<file path="src/rtl/lcd8080_pkg.sv">
// Shared definitions for the i8080 write initiator and its receiving bridge.
package lcd8080_pkg;

   localparam int CNT_W = 4;

   // Default bus timing in clock cycles. The receiving bridge uses the same values.
   localparam int DEF_T_AS  = 1;
   localparam int DEF_T_WRL = 2;
   localparam int DEF_T_WRH = 2;
   localparam int DEF_T_CSH = 1;

   typedef logic [CNT_W-1:0] cnt_t;

   typedef enum logic [2:0] {
      ST_IDLE,
      ST_SETUP,
      ST_WRLOW,
      ST_WRHIGH,
      ST_CSHOLD
   } state_e;

   // A phase of N cycles is timed by loading N-1 and waiting for zero.
   function automatic cnt_t phase_load(input int cycles);
      return cnt_t'(cycles - 1);
   endfunction

endpackage

</file>
<file path="src/rtl/lcd8080_timer.sv">
// Loadable down-counter that times each bus phase; done flags the final cycle.
module lcd8080_timer
   import lcd8080_pkg::*;
(
   input  logic clk_i,
   input  logic rst_i,
   input  logic load_i,
   input  cnt_t load_val_i,
   output logic done_o
);

   cnt_t cnt_q, cnt_d;

   // Load wins; otherwise count down and stop at zero.
   always_comb begin
      cnt_d = cnt_q;
      if (load_i)
         cnt_d = load_val_i;
      else if (cnt_q != '0)
         cnt_d = cnt_q - 1'b1;
   end

   // Counter register.
   always_ff @(posedge clk_i) begin
      if (rst_i) cnt_q <= '0;
      else       cnt_q <= cnt_d;
   end

   assign done_o = (cnt_q == '0);

endmodule

</file>
<file path="src/rtl/lcd8080_master.sv">
// i8080 write initiator: turns a valid/ready word stream into CS/RS/WR/D
// write cycles with programmable setup, strobe, hold and CS-hold timing.
module lcd8080_master
   import lcd8080_pkg::*;
#(
   parameter int T_AS  = DEF_T_AS,
   parameter int T_WRL = DEF_T_WRL,
   parameter int T_WRH = DEF_T_WRH,
   parameter int T_CSH = DEF_T_CSH
) (
   input  logic        CLK,
   input  logic        RST,
   input  logic        IN_Valid,
   output logic        IN_Ready,
   input  logic        IN_RS,
   input  logic        IN_Wide,
   input  logic [15:0] IN_Data,
   output logic        J80_CS,
   output logic        J80_RS,
   output logic        J80_WR,
   output logic [7:0]  J80_D,
   output logic        Busy
);

   // Every phase lasts at least one cycle and fits the 4-bit counter.
   if (T_AS < 1 || T_AS > 15 || T_WRL < 1 || T_WRL > 15 ||
       T_WRH < 1 || T_WRH > 15 || T_CSH < 1 || T_CSH > 15) begin : g_bad_timing
      $error("lcd8080_master: timing parameters must be in 1..15");
   end

   localparam cnt_t LD_AS  = phase_load(T_AS);
   localparam cnt_t LD_WRL = phase_load(T_WRL);
   localparam cnt_t LD_WRH = phase_load(T_WRH);
   localparam cnt_t LD_CSH = phase_load(T_CSH);

   state_e     state_q, state_d;
   logic       cs_q, wr_q, rs_q;
   logic [7:0] d_q;
   logic [7:0] lo_q;      // low byte waiting for its own beat
   logic       pend_q;    // lo_q still has to be sent
   logic       ld;
   cnt_t       ld_val;
   logic       done;
   logic       rdy;
   logic       take_lo;
   logic       accept;

   lcd8080_timer u_timer (
      .clk_i      (CLK),
      .rst_i      (RST),
      .load_i     (ld),
      .load_val_i (ld_val),
      .done_o     (done)
   );

   // Next state, phase counter loads and ready; defaults first.
   always_comb begin
      state_d = state_q;
      ld      = 1'b0;
      ld_val  = '0;
      rdy     = 1'b0;
      take_lo = 1'b0;
      unique case (state_q)
         ST_IDLE: begin
            rdy = 1'b1;
            if (IN_Valid) begin
               state_d = ST_SETUP;
               ld      = 1'b1;
               ld_val  = LD_AS;
            end
         end
         ST_SETUP: if (done) begin
            state_d = ST_WRLOW;
            ld      = 1'b1;
            ld_val  = LD_WRL;
         end
         ST_WRLOW: if (done) begin
            state_d = ST_WRHIGH;
            ld      = 1'b1;
            ld_val  = LD_WRH;
         end
         ST_WRHIGH: if (done) begin
            ld = 1'b1;
            if (pend_q) begin
               // Second beat of a wide word: CS stays low, no new input taken.
               state_d = ST_SETUP;
               ld_val  = LD_AS;
               take_lo = 1'b1;
            end else begin
               rdy = 1'b1;
               if (IN_Valid) begin
                  state_d = ST_SETUP;
                  ld_val  = LD_AS;
               end else begin
                  state_d = ST_CSHOLD;
                  ld_val  = LD_CSH;
               end
            end
         end
         ST_CSHOLD: if (done) state_d = ST_IDLE;
         default: state_d = ST_IDLE;
      endcase
      if (RST) rdy = 1'b0;
   end

   assign accept = rdy && IN_Valid;

   // State, holding regs and registered bus outputs. CS/WR are decoded from
   // the next state so they change exactly at phase boundaries. D/RS load
   // only on entry to SETUP, so they are stable through WRLOW and WRHIGH.
   always_ff @(posedge CLK) begin
      if (RST) begin
         state_q <= ST_IDLE;
         cs_q    <= 1'b1;
         wr_q    <= 1'b1;
         rs_q    <= 1'b0;
         d_q     <= 8'h00;
         lo_q    <= 8'h00;
         pend_q  <= 1'b0;
      end else begin
         state_q <= state_d;
         cs_q    <= (state_d == ST_IDLE);
         wr_q    <= (state_d != ST_WRLOW);
         if (accept) begin
            rs_q   <= IN_RS;
            d_q    <= IN_Wide ? IN_Data[15:8] : IN_Data[7:0];
            lo_q   <= IN_Data[7:0];
            pend_q <= IN_Wide;
         end else if (take_lo) begin
            d_q    <= lo_q;
            pend_q <= 1'b0;
         end
      end
   end

   assign IN_Ready = rdy;
   assign J80_CS   = cs_q;
   assign J80_WR   = wr_q;
   assign J80_RS   = rs_q;
   assign J80_D    = d_q;
   assign Busy     = (state_q != ST_IDLE);

endmodule

</file>
<file path="config.mk">
export PLATFORM = ihp-sg13g2
export DESIGN_NAME = lcd8080_master
export DESIGN_NICKNAME = d
export VERILOG_FILES = /design/src/rtl/lcd8080_pkg.sv /design/src/rtl/lcd8080_timer.sv /design/src/rtl/lcd8080_master.sv
export SDC_FILE = /design/constraint.sdc
export NUM_CORES = 1
export LEC_CHECK = 0
export ABC_AREA = 1
export BUFFER_PORTS_ARGS = -buffer_cell sg13g2_buf_4
export CAP_MARGIN = 10
export CORE_MARGIN = 25
export CORE_UTILIZATION = 36
export CTS_CLUSTER_SIZE = 7
export DETAILED_ROUTE_END_ITERATION = 16
export GPL_ROUTABILITY_DRIVEN = 0
export SYNTH_ARGS = -nofsm -noshare
export SYNTH_HDL_FRONTEND = slang
export SYNTH_HIERARCHICAL = 1
export SYNTH_SLANG_ARGS = --single-unit
</file>
<file path="constraint.sdc">
create_clock -name CLK -period 2.5 [get_ports CLK]
set_clock_uncertainty 0.2 [all_clocks]
set_input_delay 0.375 -clock CLK [delete_from_list [all_inputs] [get_ports CLK]]
set_output_delay 0.375 -clock CLK [all_outputs]
set_load 0.005 [all_outputs]
</file>
## Word-level counts from Yosys, hierarchy flattened

Index checks and enable logic that the tools add are counted.

- Bits in registers: 27
- Output and inout port bits: 13
- Word-level logic and storage cells: 51

- $add $sub $neg: 1
- Equal/unequal tests: 5
- Muxes and demuxes: 27
- Reductions and logical operators: 10

Operator list:

| cell | number |
|---|---|
| two-way mux 8 bit | 3 |
| two-way mux 3 bit | 7 |
| one-hot mux 3 bit (5 select lines) | 1 |
| two-way mux 1 bit | 12 |
| two-way mux 4 bit | 2 |
| equality test 3 x 2 -> 1 bit, second input constant | 2 |
| logical NOT 3 bit | 2 |
| logical NOT 4 bit | 1 |
| one-hot mux 1 bit (2 select lines) | 2 |
| nonzero test 2 bit | 2 |
| nonzero test 4 bit | 1 |
| subtractor 4 x 1 -> 4 bit, second input constant | 1 |
| equality test 3 x 1 -> 1 bit, second input constant | 1 |
| equality test 3 bit, second input constant | 1 |
| != test 3 x 2 -> 1 bit, second input constant | 1 |
| nonzero test 3 bit | 1 |
| OR reduction 3 bit | 1 |
| OR reduction 2 bit | 1 |
| logical AND 1 bit | 1 |

## Longest topological paths before layout

Gate-level depths: netlist of the first run.

- Word-level depth: 6
- Mapped depth: 13

## Hierarchy

The synthesis of the first run kept the hierarchy.

Modules (own cells, without submodules):

| module | times used | cells each | area an instance (um2) | seq. area each (um2) |
|---|---|---|---|---|
| lcd8080_master | 1 | 179 | 2552.9 | 1126.7 |
| lcd8080_timer | 1 | 30 | 400.9 | 196.0 |

## Worst setup path after synthesis of the first run

Ideal clock, no wire load.

- Kind: flip-flop to flip-flop
- From: reg u_timer.cnt_q[0]
- To: reg u_timer.cnt_q[1]
- Arrival time: 1.077 ns
- Required time: 2.176 ns
- Slack: 1.099 ns
- Cell stages (with the launch flop): 12
- Path buffers: 0
- Clock period less this slack: 1.401 ns
- Cell sequence: dfrbpq_1 -> nor2_2 -> nand2_1 -> nor2_1 -> nand2_2 -> nor3_1 -> nand2b_1 -> or2_1 -> inv_1 -> nand4_1 -> nand2_1 -> a21oi_1

- Cells in the longest elaborated chain, start to end: 4
- Elaborated cells on any way between the ends: 8
- Those cells by class: add/sub (1); mux (4); reduce/logical (3)

RTL lines:

| item | RTL line | RTL |
|---|---|---|
| from (decl) | lcd8080_timer.sv:12 | `cnt_t cnt_q, cnt_d;` |
| from (signal assigned) | lcd8080_timer.sv:26 | `else cnt_q <= cnt_d;` |
| logical NOT 4 bit (*) | lcd8080_timer.sv:29 | `assign done_o = (cnt_q == '0);` |
| via done | lcd8080_master.sv:43 | `logic done;` |
| two-way mux 1 bit (*) | lcd8080_master.sv:72, lcd8080_master.sv:77, lcd8080_master.sv:82 |  |
| one-hot mux 1 bit (2 select lines) (*) | lcd8080_master.sv:63 | `unique case (state_q)` |
| via ld | lcd8080_master.sv:41 | `logic ld;` |
| two-way mux 4 bit or nonzero test 2 bit (tied branches) | - |  |

The timed path passes the listed nets; every way through them passes the cells marked *. The select of a mux whose other input is x is not followed.
A chain may end at the register's enable or synchronous reset.

## Worst setup path after layout of the first run

- From: reg u_timer.cnt_q[0]
- To: reg d_q[5], in the netlist J80_D[5]

- Cells in the longest elaborated chain, start to end: 6
- Elaborated cells on any way between the ends: 9
- Those cells by class: mux (6); reduce/logical (3)

RTL lines:

| item | RTL line | RTL |
|---|---|---|
| logical NOT 4 bit (*) | lcd8080_timer.sv:29 |  |
| via done | lcd8080_master.sv:43 |  |
| two-way mux 1 bit | lcd8080_master.sv:82 | `ST_WRHIGH: if (done) begin` |
| one-hot mux 1 bit (2 select lines) | lcd8080_master.sv:63 |  |
| two-way mux 1 bit | lcd8080_master.sv:103 | `if (RST) rdy = 1'b0;` |
| logical AND 1 bit | lcd8080_master.sv:106 | `assign accept = rdy && IN_Valid;` |
| two-way mux 8 bit or nonzero test 2 bit (tied branches) | - |  |
| to (signal assigned) | lcd8080_master.sv:126 | `d_q <= IN_Wide ? IN_Data[15:8] : IN_Data[7:0];` |
| to (signal assigned) | lcd8080_master.sv:130 | `d_q <= lo_q;` |
| to (decl) | lcd8080_master.sv:38 | `logic [7:0] d_q;` |

The timed path passes the listed nets; every way through them passes the cells marked *.

==> flow_summary.yaml, run 1 <==
sta:
  fmax_mhz: 529
  setup_ws_ps: 609
  slew_viol_final: 0
  fanout_violations: 0
  worst_pin_slew_ps: 267
  min_period_over_period_pct: 75.7
  rsz0062_at_grt: "false"
  fin_crit_ps: 1890
  maxSlewHeadroom_pct: 89.4
  hold_violations: 0
  tns_ps: 0
  finalSetupViolations: 0
cts:
  cts_buffers: 5
  cts_max_level: 2
  cts_resized: 0
  cts_sinks: 27
  cts_root_buffer: "buf_4"
  post-cts-setup-buffer-count: 0
  clk_path_buf_depth: 2
  cts_tree: "done"
  clk_pin_slew_worst_paths_ps: 50
  clock_latency_ps: 200
  hold_buffers: 0
drt:
  first_iter_violations: 65
  viasPerCell: 4.88
  ant_nets: 0
  routed_wl_mm: 5.37
  num_vias: 1358
  route.detailed.wl_per_inst_um: 19.3
  detail_route.drc_violations: 0
  first_pass_iters: 4
critical_path:
  r2r_start: "u_timer/cnt_q[0]"
  crit_fanout: 8
  criticalPathCategory: "reg -> reg"
  reg2reg_slack_ps: 610
  worst-path-buf-inv: 2
  cpMostUsedCell: "nor2_1"
  slowest_delay_ps: 250
  crit_family: "simple AND/OR/NAND/NOR gates"
  cp-end-kind: "register"
  ff2ff_path_depth: 13
  startpoint_type: "register"
  critPathSlowestCell: "nand3_1"
  worstReg2RegEnd: "J80_D[5]"
  cp_cell_sequence: "nor2_2, nand2_1, nor2_1, nand2_2, nor2_2, nand2_1, nand2_2, nand3_1, buf_1, buf_1, nor2_1, nor2_1, nor2_1"
  critPathRequiredTime_ps: 2380
  cp.arrival_ps: 1770
hold_path:
  min_path_type: "reg -> reg"
  hold_end: "lo_q[4]"
  min_from: "lo_q[4]"
  holdPathStages: 2
floorplanning:
  die_w_um: 141
  rows: 23
  die_h_um: 141
  die_area_sq_mm: 0.0198
  start_util_pct: 37.9
  taps: 0
  io_pins: 34
  coreArea_sq_mm: 0.00780
pwr:
  peakVddDrop_mv: 3.71
  leakage_nw: 272
  cellPowerDensity_mw_per_mm2: 328
layout:
  layout.nets: 300
  layout_common_cells: "38 x buf_4, 31 x nand2_1, 29 x inv_1"
  synthToLayoutAreaGrowth_pct: 22.8
  layout-drive-gt1-share_pct: 24.1
  final_common_cell: "buf_4"
  antenna_cells: 0
  finish.instance_area_sq_mm: 0.00363
  multi_input_comb_area_sq_mm: 0.00127
  regArea_sq_mm: 0.00132
  fill_cells: 513
grt:
  antenna_found_initial: 0
  first_global_vias: 1479
  grt_max_degree: 9
  grt_remaining_overflow: 0
  gr-usage-all-layers_pct: 3.92
  grt_pass1_wl_mm: 8.60
job:
  maxCapViolCount: 0
synth:
  yosys_most_used_dff: "dfrbpq_1"
  syn_area_per_cell_sq_um: 14.1
  yosysUniqueCellTypes: 28
  ys_seq_area_share_pct: 44.8
  syn_inst: 209
  ys_warn_count: 4
  synth_seq_cells: 27
  synth_area_sq_mm: 0.00295
run_status:
  status: "completed"
placement:
  io_buffers: 33
  dp_slack_ps: 621
  placed_area_sq_mm: 0.00355
  hpwl_mm: 4.56
-- registers in the layout (all words and copies together), names as in the netlist --
| register | flops |
|---|---|
| J80_RS | 1 |
| J80_CS | 1 |
| u_timer/cnt_q | 4 |
| J80_D | 8 |
| pend_q | 1 |
| J80_WR | 1 |
| lo_q | 8 |
| state_q | 3 |
-- worst max path at each step --
stage                           startpoint  depth (start not counted)               end
after CTS                 u_timer/cnt_q[0]                         13          J80_D[5]
after floorplan           u_timer/cnt_q[0]                         11  u_timer/cnt_q[1]
final                     u_timer/cnt_q[0]                         13          J80_D[5]
after detailed placement  u_timer/cnt_q[0]                         13          J80_D[5]
after global placement    u_timer/cnt_q[0]                         13          J80_D[5]
after global routing      u_timer/cnt_q[0]                         13          J80_D[5]
-- cell families (layout without fill, tap and decap cells) --
| kind of cell | after synthesis | count (layout) | synth area share, % |
|---|---|---|---|
| xor+xnor | 1 | 1 | 0.491 |
| flops | 27 | 27 | 44.8 |
| simple gates | 105 | 105 | 30.7 |
| mux | 2 | 2 | 1.23 |
| buf+inv | 39 | 81 | 11.5 |
| compound gates | 32 | 32 | 10.6 |
| other cells | 3 | 30 | 0.737 |
-- area by class of cell --
cell class	instances	share of cell area, %
clock buffers	5	2.00
multi-input cells	140	35.0
repair buffers	43	15.2
inverters	32	5.20
tie cells	30	6.00
flip-flops and latches	27	36.5
clock inverters	1	0.150
-- where the power goes --
part	total, W	switching (W)	internal, W
clock network	0.000164	0.0000888	0.0000752
logic	0.000320	0.000178	0.000142
registers	0.000705	0.0000271	0.000678
total	0.00119	0.000294	0.000896
-- worst reg2reg max path, stage delays in order, from the launching register on --
cell,delay (ps)
dfrbpq_1,200
nor2_2,100
nand2_1,90
nor2_1,110
nand2_2,90
nor2_2,80
nand2_1,70
nand2_2,60
nand3_1,250
buf_1,180
buf_1,170
nor2_1,90
nor2_1,50
nor2_1,50
-- synthesized netlist by cell type, drive strengths merged, types with 4 or more instances --
cell type  instances  share of area (%)
nand2             44                 12
inv               32                6.4
nor2              30                8.5
dfrbpq            27                 45
a21oi             25                8.2
nand3             13                4.0
nor2b              9                2.8
buf                7                5.2
o21ai              5                1.5
nand4              4                1.5
-- metrics by stage --
stage          hold WS (ps)  power (W)  utilization (%)  cells
6_report                110    0.00119             46.5    278
5_1_grt                 120    0.00127             46.5    278
4_1_cts                 112    0.00120             46.5    278
3_5_place_dp           97.3    0.00104             45.5    272
3_3_place_gp           91.0    0.00103             45.5    272
2_1_floorplan          78.6   0.000938                -    236
-- per-layer routing --
layer / vias up / routed length, um / GRT usage (%)
Metal1: 784 / - / -
Metal2: 564 / 2950 / 9.82
Metal3: 10 / 2400 / 6.29
Metal4: 0 / 24 / 0
Metal5: - / 0 / 0
Note: power is estimated with default switching activity, not from simulation.
==> run 2: changes to the inputs <==
--- a/config.mk
+++ b/config.mk
@@ -5,7 +5,7 @@
 export SDC_FILE = /design/constraint.sdc
 export NUM_CORES = 1
 export LEC_CHECK = 0
-export ABC_AREA = 1
+export ABC_AREA = 0
 export BUFFER_PORTS_ARGS = -buffer_cell sg13g2_buf_4
 export CAP_MARGIN = 10
 export CORE_MARGIN = 25
==> constraint.sdc (replaced) <==
create_clock -name CLK -period 1.97 [get_ports CLK]
set_clock_uncertainty 0.2 [all_clocks]
set_input_delay 0.2955 -clock CLK [delete_from_list [all_inputs] [get_ports CLK]]
set_output_delay 0.2955 -clock CLK [all_outputs]
set_load 0.005 [all_outputs]
==> flow_summary.yaml, run 2 <==
synth:
  ys_seq_area_share_pct: 44.1
  synth_common_cells: "27 x dfrbpq_1, 17 x nor3_1, 15 x o21ai_1"
  synth_top_area_share_pct: 44.1
  yosys_most_used_dff: "dfrbpq_1"
  synth_area_leader_cell: "dfrbpq_1"
  yosysUniqueCellTypes: 33
  synth_area_sq_mm: 0.00300
  syn_area_per_cell_sq_um: 17.1
  syn_inst: 175
  synth_seq_cells: 27
  yosysMostFrequentCell: "dfrbpq_1"
  synth_area_leaders: "dfrbpq_1 44%, mux2_1 6.0%, nor3_1 5.1%"
  ys_warn_count: 4
critical_path:
  worstReg2RegEnd: "lo_q[1]"
  reg2reg_slack_ps: 400
  cp-end-kind: "primary output"
  critPathRequiredTime_ps: 1470
  r2r_start: "u_timer/cnt_q[1]"
  crit_fanout: 6
  cp.arrival_ps: 1180
  ff2ff_path_depth: 6
  criticalPathCategory: "reg -> out"
  startpoint_type: "register"
sta:
  maxSlewHeadroom_pct: 86.7
  whs_ps: 69.6
  tns_ps: 0
  finalSetupViolations: 0
  fin_crit_ps: 1680
  hold_violations: 0
  rsz0062_at_grt: "false"
  fanout_violations: 0
  worst_pin_slew_ps: 333
  fmax_mhz: 596
  min_period_over_period_pct: 85.1
  slew_viol_final: 0
floorplanning:
  rows: 23
  die_h_um: 141
  coreArea_sq_mm: 0.00789
  die_w_um: 141
  taps: 0
  io_pins: 34
  start_util_pct: 38.0
  die_area_sq_mm: 0.0200
layout:
  final_common_cell: "buf_4"
  layout-drive-gt1-share_pct: 19.6
  finish.instance_area_sq_mm: 0.00361
  fill_cells: 500
  antenna_cells: 0
  layout.nets: 267
  layout_common_cells: "38 x buf_4, 27 x dfrbpq_1, 27 x tiehi"
  synthToLayoutAreaGrowth_pct: 20.5
grt:
  first_global_vias: 1525
  grt_max_degree: 9
  grt_pass1_wl_mm: 9.08
  gr-usage-all-layers_pct: 4.19
  grt_remaining_overflow: 0
  antenna_found_initial: 0
drt:
  first_iter_violations: 82
  wl_metal3_mm: 2.71
  wl_metal2_mm: 3.11
  routed_wl_mm: 5.87
  route.detailed.wl_per_inst_um: 24.0
  detail_route.drc_violations: 0
  first_pass_iters: 4
  ant_nets: 0
  num_vias: 1406
  viasPerCell: 5.74
  dr_wl_metal4_um: 54
cts:
  cts_tree: "done"
  hold_buffers: 0
  post-cts-setup-buffer-count: 0
  cts_sinks: 27
  cts_max_level: 2
  cts_root_buffer: "buf_4"
  clk_path_buf_depth: 2
  clock_latency_ps: 200
  clk_pin_slew_worst_paths_ps: 50
  cts_resized: 0
  cts_buffers: 5
pwr:
  peakVddDrop_mv: 3.28
  leakage_nw: 280
  cellPowerDensity_mw_per_mm2: 492
placement:
  placed_area_sq_mm: 0.00354
  io_buffers: 33
  hpwl_mm: 4.80
hold_path:
  min_from: "IN_Data[6]"
  hold_end: "lo_q[6]"
  holdPathStages: 3
  min_path_type: "in -> reg"
run_status:
  status: "completed"
job:
  maxCapViolCount: 0
run 2: final cells by class:
class	count	area, sq um	share of cell area (%)
multi-input combinational	123	1340	37.0
sequential	27	1320	36.6
timing repair buffer	52	621	17.2
tie	30	218	6.02
clock buffer	5	72.6	2.01
inverter	7	38.1	1.05
clock inverter	1	5.44	0.151
run 2: cell families after synthesis:
| logic type | after synthesis | synth area share [%] |
|---|---|---|
| AOI/OAI and AO/OA | 41 | 14.5 |
| and+or+nand+nor | 69 | 22.6 |
| other | 3 | 0.726 |
| DFF | 27 | 44.1 |
| buffers and inverters | 22 | 10.6 |
| muxes | 10 | 6.05 |
| xor gates and xnor gates | 3 | 1.45 |
run 2: worst max-delay path by stage:
stage / start / end / slack [ps] / cells after the start
global placement: u_timer/cnt_q[1] / lo_q[1] / 430 / 6
CTS: u_timer/cnt_q[1] / IN_Ready / 270 / 5
detailed placement: u_timer/cnt_q[1] / lo_q[1] / 420 / 6
floorplan: u_timer/cnt_q[1] / IN_Ready / 510 / 5
global route: u_timer/cnt_q[1] / IN_Ready / 190 / 5
finish: u_timer/cnt_q[1] / IN_Ready / 290 / 5
run 2: worst max-delay path, stage by stage (launching register included):
cell and delay [ps]:
dfrbpq_1 220, nor4_2 190, and3_1 220, a21oi_2 130, nor2_1 100, buf_4 120
run 2: per-layer routing:
metal	share of wire, %	vias to the layer above	global-route usage (%)
Metal2	53	631	10.1
Metal5	0	-	0
Metal3	46	10	6.98
Metal1	-	765	-
Metal4	0.92	0	0
run 2: per-stage QoR:
step | setup slack, ps | power [W] | util (%) | instances
3_3_place_gp | 429 | 0.00157 | 44.8 | 239
4_1_cts | 269 | 0.00179 | 45.8 | 245
6_report | 293 | 0.00178 | 45.8 | 245
5_1_grt | 192 | 0.00190 | 45.8 | 245
2_1_floorplan | 510 | 0.00148 | - | 202
3_5_place_dp | 420 | 0.00158 | 44.8 | 239
run 2: power by group:
group	internal, W	switching [W]	total [W]
logic	0.000290	0.000314	0.000604
registers	0.000896	0.0000641	0.000961
clock network	0.0000956	0.000119	0.000214
==> run 3: changes to the inputs <==
--- a/config.mk
+++ b/config.mk
@@ -7,12 +7,12 @@
 export LEC_CHECK = 0
 export ABC_AREA = 0
 export BUFFER_PORTS_ARGS = -buffer_cell sg13g2_buf_4
-export CAP_MARGIN = 10
 export CORE_MARGIN = 25
-export CORE_UTILIZATION = 36
+export CORE_UTILIZATION = 56
 export CTS_CLUSTER_SIZE = 7
 export DETAILED_ROUTE_END_ITERATION = 16
 export GPL_ROUTABILITY_DRIVEN = 0
+export PLACE_DENSITY = 0.81
 export SYNTH_ARGS = -nofsm -noshare
 export SYNTH_HDL_FRONTEND = slang
 export SYNTH_HIERARCHICAL = 1
==> flow_summary.yaml, run 3 (synthesized netlist as in run 2, its figures left out) <==
run_status:
  status: "completed"
drt:
  first_pass_iters: 4
  num_vias: 1470
  route.detailed.wl_per_inst_um: 23.9
  ant_nets: 0
  routed_wl_mm: 5.81
  detail_route.drc_violations: 0
  viasPerCell: 6.05
  first_iter_violations: 125
sta:
  setup_ws_ps: 304
  whs_ps: 42.1
  min_period_over_period_pct: 84.6
  fanout_violations: 0
  fin_crit_ps: 1670
  worst_pin_slew_ps: 322
  maxSlewHeadroom_pct: 87.2
  fmax_mhz: 600
  hold_violations: 0
  rsz0062_at_grt: "false"
  tns_ps: 0
  finalSetupViolations: 0
  slew_viol_final: 0
floorplanning:
  die_w_um: 123
  taps: 0
  start_util_pct: 60.8
  die_area_sq_mm: 0.0152
  rows: 18
  coreArea_sq_mm: 0.00493
  die_h_um: 123
  io_pins: 34
placement:
  dp_slack_ps: 398
  hpwl_mm: 4.90
  io_buffers: 33
cts:
  clk_path_buf_depth: 2
  clk_pin_slew_worst_paths_ps: 50
  cts_tree: "done"
  clock_latency_ps: 200
  hold_buffers: 0
  cts_max_level: 2
  post-cts-setup-buffer-count: 0
  cts_sinks: 27
  cts_resized: 0
  cts_root_buffer: "buf_4"
  cts_buffers: 5
grt:
  first_global_vias: 1452
  grt_pass1_wl_mm: 9.45
  grt_remaining_overflow: 0
  grt_max_degree: 9
  gr-usage-all-layers_pct: 5.44
  antenna_found_initial: 0
layout:
  final_common_cell: "buf_4"
  layout.nets: 265
  layout_common_cells: "38 x buf_4, 27 x dfrbpq_1, 27 x tiehi"
  layout-drive-gt1-share_pct: 18.9
  regArea_sq_mm: 0.00132
  fill_cells: 228
  antenna_cells: 0
  multi_input_comb_area_sq_mm: 0.00134
  synthToLayoutAreaGrowth_pct: 19.9
critical_path:
  criticalPathCategory: "reg -> reg"
  crit_fanout: 8
  cp-end-kind: "register"
  critPathRequiredTime_ps: 1820
  startpoint_type: "register"
  cp.arrival_ps: 1520
job:
  maxCapViolCount: 0
pwr:
  leakage_nw: 105
  power.share.switching_pct: 28.0
  cellPowerDensity_mw_per_mm2: 491
  pwr-share-comb_pct: 33.8
  peakVddDrop_mv: 5.30
  power.share.clock_pct: 11.7
  p_int_w: 0.00127
  netSwitchingPower_w: 0.000494
  seqPwrFrac_pct: 54.5
hold_path:
  min_path_type: "in -> reg"
==> run 3: layer usage <==
layer / track usage (%) / up-vias / routed length (um)
Metal5: 0 / - / 0
Metal4: 0 / 0 / 150
Metal3: 8.30 / 33 / 2490
Metal2: 14.1 / 672 / 3170
Metal1: - / 765 / -
==> run 3: critical path: stages (launching register included) <==
cell and delay (ps):
dfrbpq_1 220, nor4_2 190, nand3_1 140, o21ai_1 280, buf_1 220, a221oi_1 130
nor3_1 140
==> run 3: layout make-up <==
| cell class | count | share of cell area [%] |
|---|---|---|
| sequential | 27 | 36.8 |
| tie | 30 | 6.05 |
| clock inverter | 1 | 0.151 |
| multi-input combinational | 123 | 37.2 |
| clock buffer | 5 | 2.02 |
| inverter | 7 | 1.06 |
| timing repair buffer | 50 | 16.8 |
==> run 3: final timing paths <==
kind                                        from          to  slack, ps  depth (start not counted)
worst min register to register           lo_q[2]     lo_q[2]        110                          2
worst max-delay path            u_timer/cnt_q[1]    J80_D[2]        300                          6
worst max register to register  u_timer/cnt_q[1]    J80_D[2]        300                          6
worst min-delay path                         RST  state_q[2]         40                          2
==> run 3: metrics by stage <==
stage | cell area (sq um) | utilization, % | total power [W] | instances
detailed placement | 3520 | 71.3 | 0.00157 | 237
global route | 3600 | 72.9 | 0.00187 | 243
global placement | 3520 | 71.3 | 0.00154 | 237
finish | 3600 | 72.9 | 0.00176 | 243
CTS | 3600 | 72.9 | 0.00177 | 243
floorplan | 3200 | - | 0.00148 | 202
==> run 3: power by group through the flow <==
stage                     clock, W  sequential, W  combinational, W
after floorplan                  0       0.000953          0.000528
after global placement           0       0.000966          0.000574
after detailed placement         0       0.000971          0.000595
after CTS                 0.000213       0.000961          0.000598
after global routing      0.000232       0.000973          0.000668
final                     0.000207       0.000961          0.000596
